## config.mk

```make
export PLATFORM = asap7
export DESIGN_NAME = if_pc_gen
export DESIGN_NICKNAME = d
export VERILOG_FILES = /design/src/rtl/if_pc_gen.sv
export SDC_FILE = /design/constraint.sdc
export NUM_CORES = 1
export LEC_CHECK = 0
export BUFFER_PORTS_ARGS = -buffer_cell BUFx4_ASAP7_75t_R
export CORE_AREA = 1.2 1.2 15.7 14.5
export CORNER = TC
export DETAILED_ROUTE_END_ITERATION = 12
export DIE_AREA = 0 0 16.9 15.7
export MAX_ROUTING_LAYER = M5
export PLACE_DENSITY = 0.72
export SETUP_SLACK_MARGIN = 50.0
export SLEW_MARGIN = 20
export SYNTH_ARGS = -nofsm -noshare
export SYNTH_HDL_FRONTEND = slang
export SYNTH_SLANG_ARGS = --single-unit
```

## constraint.sdc

```tcl
# times in ps, capacitances in fF
create_clock -name clk -period 650 [get_ports clk]
set_clock_uncertainty 10 [all_clocks]
set_input_delay 32.5 -clock clk [delete_from_list [all_inputs] [get_ports clk]]
set_output_delay 32.5 -clock clk [all_outputs]
set_load 5 [all_outputs]
```

## src/rtl/if_pc_gen.sv

```systemverilog
// Instruction-fetch front end: owns the PC, addresses the synchronous ROM and pairs
// each returned instruction with its PC, with a one-entry hold buffer for stalls.
module if_pc_gen #(
   parameter logic [31:0] RESET_PC = 32'h0000_0000,
   parameter logic [31:0] NOP_INST = 32'h0000_0013
) (
   input  logic        clk,
   input  logic        rst,
   input  logic        stall_i,
   input  logic        jump_en_i,
   input  logic [31:0] jump_addr_i,
   output logic [31:0] rom_pc_o,
   input  logic [31:0] rom_inst_i,
   output logic [31:0] if_pc_o,
   output logic [31:0] if_inst_o,
   output logic        if_valid_o
);

   logic [31:0] fetch_pc_r;
   logic [31:0] resp_pc_r;
   logic        resp_valid_r;
   logic [31:0] hold_inst_r;
   logic        hold_valid_r;
   logic [31:0] inst_s;

   // PC, response and hold-buffer state; redirect beats stall, stall beats advance
   always_ff @(posedge clk or posedge rst) begin
      if (rst) begin
         fetch_pc_r   <= RESET_PC;
         resp_pc_r    <= RESET_PC;
         resp_valid_r <= 1'b0;
         hold_inst_r  <= 32'h0000_0000;
         hold_valid_r <= 1'b0;
      end else if (jump_en_i) begin
         fetch_pc_r   <= {jump_addr_i[31:2], 2'b00};
         resp_valid_r <= 1'b0;
         hold_valid_r <= 1'b0;
      end else if (stall_i) begin
         // ROM data is only live on the first stalled cycle; later reads are discarded
         if (resp_valid_r && !hold_valid_r) begin
            hold_inst_r  <= rom_inst_i;
            hold_valid_r <= 1'b1;
         end else begin
            hold_valid_r <= hold_valid_r;
         end
      end else begin
         resp_pc_r    <= fetch_pc_r;
         resp_valid_r <= 1'b1;
         fetch_pc_r   <= fetch_pc_r + 32'd4;
         hold_valid_r <= 1'b0;
      end
   end

   // Instruction select: bubble, held instruction, or live ROM data
   always_comb begin
      inst_s = NOP_INST;
      if (!resp_valid_r) begin
         inst_s = NOP_INST;
      end else if (hold_valid_r) begin
         inst_s = hold_inst_r;
      end else begin
         inst_s = rom_inst_i;
      end
   end

   assign rom_pc_o   = fetch_pc_r;
   assign if_pc_o    = resp_pc_r;
   assign if_valid_o = resp_valid_r;
   assign if_inst_o  = inst_s;

endmodule
```

==> metrics, run 1 <==
status completed; root buffer cell BUFx4; num rows 48; internal power between 300 and 400 uW; FF-to-FF Start rom_pc_o[5]; Post-Synthesis Cells 530; TritonCTS Buffers 9; Synth area leaders DFFASRHQNx1 (48%), NAND2x1 (11%), OA21x2 (8.8%); final worst-path cycle share a little under two thirds; Post-synth ARST share between 90% and 100%; Placeable Area ~190 sq um; # diodes 0; Syn-to-layout area delta 40.0%; DP Wirelength 1280 um; P_leak 0.0770 uW; largest net degree at the start of global routing a little under 70; Seq pwr share a little over two fifths; CTS tree built; critical path fanouts, max 19; Clock Sinks 94; syn avg cell area 0.141 sq um; hold_ws 3.61 ps; Worst R2R Path Depth 5; Sw Ratio between 30% and 40%; GR Overflow Total 0; worst min path class in2reg; drt total wl about 1800 um; share of cells above drive strength 1 between 40% and 50%; DR DRC count 0; worst slack, placed roughly 240 ps; vias per cell 6.36; Slew HR between 20% and 30%; first-pass GRT wire length around 2900 um; Min-Delay Path Depth 3; Worst setup EP type flop; die footprint roughly 270 sq um; WHS Endpoint if_valid_o; Mapped Area approximately 75 sq um; Net count, final between 900 and 1,000; total track usage ~11%; WS Path Type reg2reg; clock power share about a fifth; fillcell total 956; H-Tree Level Count 3; Ys Warns 1; RSZ-0062 raised after global routing no; setup_tns 0 ps; Final Setup Violations 0; wire length per cell roughly 1.9 um; post-synthesis sequential area ratio between 40% and 50%; Max Slew Vio Count 0; routed vias around 6,100; final hold vios 0; R2R setup slack 238 ps; CP Launch Point rom_pc_o[5]; initial DRC count ~150; reg2reg end rom_pc_o[19]; achievable clock frequency 2430 MHz; Max rail drop VDD around 1500 uV; ANT nets after route 0; #FFs+latches synth 94; maximum buffer depth of the clock tree 2; maxcap violations 0; setup ws final around 240 ps; Cell variety after synth 22; CP Launch Type flop; count of input and output buffers 158; clk slew on worst S/H paths between 20 and 30 ps; Initial Utilization between 30% and 40%; Die H between 15 and 20 um; Comb power frac ~36%; GP Congestion just under 0.6; post-synth top area cell DFFASRHQNx1; min cycle time layout ~410 ps; PD cells 4540 nW/um^2; synth cell count leaders DFFASRHQNx1 (94), NAND2x1 (94), INVx1 (66); IO Pins between 150 and 200; CP Data Required Time between 700 and 800 ps; Skew-Pair Late Insertion Delay ~67 ps; hold_sp stall_i; ys flop type DFFASRHQNx1; vias in the first global route between 5,000 and 6,000; measured slew at the worst slew-check pin roughly 230 ps; post-CTS setup buffers 0; die width approximately 17 um; post-synth top area share between 40% and 50%; DRT Pass-1 Iters 4; NetSw between 150 and 200 uW; crit path DAT 465 ps
what timing repair did:
item,4_1_cts,5_1_grt
hold buffers,105,0
gates resized for setup,0,0
hold endpoints to repair,89,0
how the worst max path moves through the flow:
stage,endpoint,depth (start not counted)
floorplan,rom_pc_o[19],6
global placement,rom_pc_o[19],5
detailed placement,rom_pc_o[19],5
CTS,rom_pc_o[19],5
global route,rom_pc_o[19],5
finish,rom_pc_o[19],5
area by class of cell:
| cell class | instances | area (sq um) | area share (%) |
|---|---|---|---|
| Clock buffer | 10 | 1.12 | 1.08 |
| Clock inverter | 6 | 0.539 | 0.517 |
| Inverter | 66 | 2.93 | 2.81 |
| Multi-Input combinational cell | 328 | 32.8 | 31.4 |
| Sequential cell | 94 | 35.6 | 34.2 |
| Tap cell | 96 | 2.80 | 2.68 |
| Tie cell | 98 | 4.29 | 4.11 |
| Timing Repair Buffer | 268 | 24.2 | 23.2 |
sequential cells by signal, indices dropped and copies added, names as in the netlist:
register      flops
hold_valid_r      1
if_pc_o          30
rom_pc_o         30
if_valid_o        1
hold_inst_r      32
layer usage:
metal / vias to the layer above / global-route usage [%] / routed length, um / part of all wire, %
M1: 2306 / - / - / -
M4: 79 / 2.52 / 192 / 10
M6: 0 / - / 0 / 0
M3: 443 / 16.4 / 865 / 47
M2: 3317 / 19.5 / 700 / 38
M7: - / - / 0 / 0
M5: 0 / 2.67 / 76 / 4.1
power by group through the flow:
stage,Sequential [uW],Combinational [uW],Clock (uW)
2_1_floorplan,204,114,0
3_3_place_gp,207,159,0
3_5_place_dp,208,160,0
4_1_cts,204,171,100
5_1_grt,205,178,106
6_report,204,171,98.4
critical path, stage by stage, from the launching register on:
cell,delay (ps)
DFFASRHQNx1,82
OR5x1,72
OR4x1,101
OR3x1,61
OR4x1,41
OA211x2,38
kinds of logic after synthesis:
kind of cell	share of synthesized area, %
other	0.117
XOR/XNOR	3.87
AND/OR/NAND/NOR	20.6
AO/OA/AOI/OAI	19.5
flip-flops	47.8
buffers and inverters	8.08
metrics by stage:
stage	power [uW]	util (%)	cell area, sq um	std cells
6_report	473	55.8	104	966
5_1_grt	489	55.8	104	966
4_1_cts	475	55.8	104	966
3_5_place_dp	368	50.8	95.0	845
3_3_place_gp	366	50.8	95.0	845
2_1_floorplan	318	-	78.7	626
cell usage in the layout (no fill, tap or decap), types with 20 or more instances in the layout:
| cell type | n |
|---|---|
| OR4x1 | 20 |
| OA21x2 | 64 |
| BUFx4 | 167 |
| AO21x1 | 30 |
| TIEHIx1 | 94 |
| OA211x2 | 32 |
| BUFx2 | 105 |
| DFFASRHQNx1 | 94 |
| INVx1 | 64 |
| NAND2x1 | 94 |
| AND2x2 | 20 |
No activity file was read; power rests on OpenSTA's default activity.
==> run 2, diff against run 1 <==
Settings changed: PLACE_DENSITY 0.72 to 0.75.
Clock period 650 ps to 340 ps, I/O delays scaled along.
==> metrics, run 2 (same netlist as run 1, synthesis figures left out) <==
routed vias 6,684; final hold vios 0; achievable clock frequency ~3100 MHz; root buffer cell BUFx4; ANT nets after route 0; drt total wl around 2100 um; RSZ-0062 raised after global routing yes; FF-to-FF Start rom_pc_o[4]; reg2reg end rom_pc_o[13]; Core Util, Final roughly 62%; Syn-to-layout area delta 56.6%; Final Setup Violations 0; max reg flops 32; vias in the first global route between 6,000 and 7,000; count of input and output buffers between 150 and 200; maximum buffer depth of the clock tree 2; leading cell type in the layout, fill and taps excluded BUFx2; Max rail drop VDD about 2700 uV; crit-path most repeated cell OR4x1; CP Launch Type flop; die footprint ~270 sq um; initial DRC count between 100 and 150; largest net degree at the start of global routing 65; measured slew at the worst slew-check pin ~120 ps; Worst R2R Path Depth 6; DR DRC count 0; worst min path class in2reg; Die H between 15 and 20 um; # diodes 0; setup_tns 0 ps; Skew-Pair Late Insertion Delay ~66 ps; P_leak approximately 0.097 uW; CTS tree built; Net count, final about 1,000; CP max stage delay between 60 and 70 ps; DRT Pass-1 Iters 4; Top reg by flops hold_inst_r; wire length on M4 between 200 and 250 um; Placeable Area between 150 and 200 sq um; most frequent cells in the layout BUFx2 (159), BUFx4 (135), DFFASRHQNx1 (94), TIEHIx1 (94), NAND2x1 (83); share of cells above drive strength 1 a little under three fifths; clk slew on worst S/H paths about 30 ps; PD cells between 8000 and 9000 nW/um^2; Slew HR between 60% and 70%; Clock Sinks between 90 and 100; Max Slew Vio Count 0; Worst setup EP type flop; crit path DAT roughly 360 ps; status completed; wire length per cell 1.94 um; Min-Delay Path Depth 4; WS Path Type reg2reg; GP Congestion between 0.5 and 0.6; R2R setup slack slightly above 20 ps; IO Pins 165; total track usage between 10% and 20%; TritonCTS Buffers 9; critical path's slowest cell DFFASRHQNx1; setup ws final about 20 ps; H-Tree Level Count 3; final worst-path cycle share 94.0%; num rows 48; Initial Utilization 39.9%; GR Overflow Total 0; wire length on M2 755 um; vias per cell a little over 6; maxcap violations 0; CP Cell Sequence OR5x1 -> OR4x1 -> BUFx3 -> OR4x1 -> XNOR2x2 -> AO21x1; min cycle time layout between 300 and 400 ps; die width 16.9 um; WHS Endpoint if_valid_o; first-pass GRT wire length 3150 um; delay-heaviest family, CP simple AND/OR/NAND/NOR gates; critical path fanouts, max 8; buffer and inverter count on the worst path 1; hold_sp stall_i; CP Data Required Time 379 ps; DP Wirelength around 1300 um; worst slack, placed approximately 20 ps; WL M3 1020 um
## run 2: layout make-up
cell class	instances	area, sq um
Clock buffer	10	1.12
Clock inverter	5	0.714
Fill cell	890	70.2
Inverter	66	2.95
Multi-Input combinational cell	328	33.4
Sequential cell	94	35.6
Tap cell	96	2.80
Tie cell	98	4.29
Timing Repair Buffer	375	35.8
## run 2: worst reg2reg max path: stages, from the launching register on
cell and delay, ps:
DFFASRHQNx1 65, OR5x1 53, OR4x1 51, BUFx3 34, OR4x1 43, XNOR2x2 30
AO21x1 18
## run 2: timing repair
action | in CTS | in global routing
resized for setup | 77 | 27
pin swaps | 10 | 29
cloned | 5 | 3
endpoints found under the hold margin | 94 | 10
endpoints found under the setup margin | 53 | 80
setup buffers | 13 | 3
hold buffers | 150 | 9
## run 2: through the flow
step           hold WS, ps  power [uW]  instances  area, sq um
2_1_floorplan         14.1         608        626         78.8
3_3_place_gp          38.4         712        874         97.7
3_5_place_dp          38.8         715        874         97.7
4_1_cts             0.0337         942       1057          114
5_1_grt              0.186         983       1072          117
6_report              3.94         952       1072          117
## run 2: worst max path at each step
| stage | depth (start not counted) | slack [ps] | startpoint | end |
|---|---|---|---|---|
| floorplan | 7 | 3 | rom_pc_o[5] | rom_pc_o[21] |
| global placement | 6 | 23 | rom_pc_o[5] | rom_pc_o[28] |
| detailed placement | 6 | 20 | rom_pc_o[5] | rom_pc_o[28] |
| CTS | 6 | 19 | rom_pc_o[5] | rom_pc_o[28] |
| global route | 6 | 11 | rom_pc_o[5] | rom_pc_o[28] |
| finish | 6 | 20 | rom_pc_o[4] | rom_pc_o[13] |
## run 2: per-layer routing
| layer | GRT usage (%) | part of all wire [%] | up-vias |
|---|---|---|---|
| M3 | 18.4 | 49 | 464 |
| M7 | - | 0 | - |
| M2 | 20.8 | 36 | 3623 |
| M5 | 2.61 | 3.5 | 0 |
| M6 | - | 0 | 0 |
| M4 | 2.87 | 11 | 78 |
| M1 | - | - | 2519 |
## run 2: power by group
part / internal, uW / switching, uW / leakage [uW] / total, uW
logic: 199 / 182 / 0.0780 / 380
clock network: 69.4 / 121 / 0.00201 / 190
registers: 344 / 38.0 / 0.0172 / 382
==> run 3, diff against run 2 <==
Settings changed: CORE_AREA 1.2 1.2 15.7 14.5 to 1.2 1.2 13.7 12.7, DIE_AREA 0 0 16.9 15.7 to 0 0 14.9 13.9, PLACE_DENSITY 0.75 to 0.9.
Clock period 340 ps to 350 ps, I/O delays scaled along.
==> metrics, run 3 (same netlist as run 1, synthesis figures left out) <==
status completed; H-Tree Level Count 3; critical path fanouts, max 9; WL M3 approximately 1200 um; routed vias 6,854; drt total wl 2210 um; num rows 42; Final Setup Violations 0; most frequent cells in the layout BUFx4 (142), BUFx2 (142), DFFASRHQNx1 (94), TIEHIx1 (94), NAND2x1 (88); WS Path Type reg2reg; Syn-to-layout area delta 51.6%; Slew HR 57.7%; achievable clock frequency 3070 MHz; largest net degree at the start of global routing 66; first-pass GRT wire length approximately 3100 um; CP max stage delay roughly 64 ps; Clock Sinks 94; CP Data Required Time ~390 ps; count of input and output buffers between 150 and 200; root buffer cell BUFx4; max reg flops 32; P_leak roughly 0.093 uW; DP Wirelength 1320 um; Layout Cells excl Fill around 1,000; share of cells above drive strength 1 54.0%; Max Slew Vio Count 0; measured slew at the worst slew-check pin between 100 and 150 ps; DR DRC count 0; min cycle time layout ~330 ps; placed cell area about 97 sq um; IO Pins roughly 170; Die H approximately 14 um; maxcap violations 0; Worst setup EP type flop; CTS tree built; vias in the first global route 6,321; Initial Utilization 52.9%; GP Congestion around 0.60; ANT nets after route 0; die width about 15 um; wire length on M2 ~670 um; Net count, final approximately 1,000; wire length per cell 2.15 um; Placeable Area 141 sq um; CP Launch Type flop; Core Util, Final 80.2%; Max Used Layer M5; R2R setup slack roughly 25 ps; crit-path most repeated cell OR4x1; wire length on M4 between 200 and 300 um; DRT Pass-1 Iters 4; RSZ-0062 raised after global routing yes; critical path's slowest cell DFFASRHQNx1; # diodes 0; maximum buffer depth of the clock tree 2; final worst-path cycle share between 90 and 100%; TritonCTS Buffers 9; crit path DAT between 300 and 400 ps; total track usage between 10% and 20%; PD cells 8180 nW/um^2; vias per cell 6.65; Min-Delay Path Depth 4; GR Overflow Total 0; final instance area 113 sq um; die footprint 207 sq um; setup ws final between 20 and 25 ps; clk slew on worst S/H paths roughly 27 ps; initial DRC count between 150 and 200; Worst R2R Path Depth 6; cell total after placement 853; final hold vios 0; Skew-Pair Late Insertion Delay between 60 and 70 ps; Max rail drop VDD slightly above 4000 uV; Top reg by flops hold_inst_r; CP Cell Sequence OR5x1 -> OR4x1 -> BUFx3 -> OR4x1 -> XNOR2x2 -> AO21x1; worst min path class in2reg; worst slack, placed approximately 32 ps; setup_tns 0 ps
[run 3: repair_timing]
| action | CTS | global route |
|---|---|---|
| pin swaps | 2 | 15 |
| endpoints found under the setup margin | 47 | 48 |
| gates cloned | 0 | 6 |
| resized for setup | 7 | 64 |
| hold buffers | 133 | 8 |
| setup buffers | 7 | 10 |
| hold endpoints to repair | 103 | 8 |
[run 3: area by class of cell]
type	instances	area, sq um
repair buffers	347	32.9
tie cells	98	4.29
inverters	66	2.99
multi-input cells	328	33.1
clock buffers	13	1.60
well taps	84	2.45
fillers	492	27.9
flip-flops and latches	94	35.6
[run 3: power by group]
part	total (uW)	internal [uW]	leakage, uW	switching (uW)
clock network	189	85.2	0.00206	104
registers	374	335	0.0172	38.9
logic	362	185	0.0732	177
total	924	604	0.0925	320
[run 3: critical path, delay by kind of cell (launching register included)]
| family | cells | cell delay (ps) |
|---|---|---|
| simple gates | 3 | 151 |
| flops | 1 | 64 |
| buf+inv | 1 | 34 |
| xor+xnor | 1 | 30 |
| compound gates | 1 | 18 |
[run 3: worst paths after layout]
check | from | end
setup / recovery | rom_pc_o[5] | rom_pc_o[13]
hold / removal | rom_inst_i[26] | hold_inst_r[26]
setup reg to reg | rom_pc_o[5] | rom_pc_o[13]
hold reg to reg | rom_pc_o[8] | if_pc_o[8]
max in group asynchronous | rst | rom_pc_o[5]
min in group asynchronous | rst | hold_inst_r[20]
[run 3: metrics by stage]
stage	hold slack, ps	total power, uW
after floorplan	14.6	591
after global placement	38.8	687
after detailed placement	39.1	692
after CTS	0.0720	900
after global routing	-0.0432	946
final	3.46	924
[run 3: layer usage]
| layer | vias up | global-route usage, % |
|---|---|---|
| M7 | - | - |
| M1 | 2461 | - |
| M4 | 105 | 3.51 |
| M3 | 620 | 24.7 |
| M2 | 3668 | 23.7 |
| M6 | 0 | - |
| M5 | 0 | 3.66 |
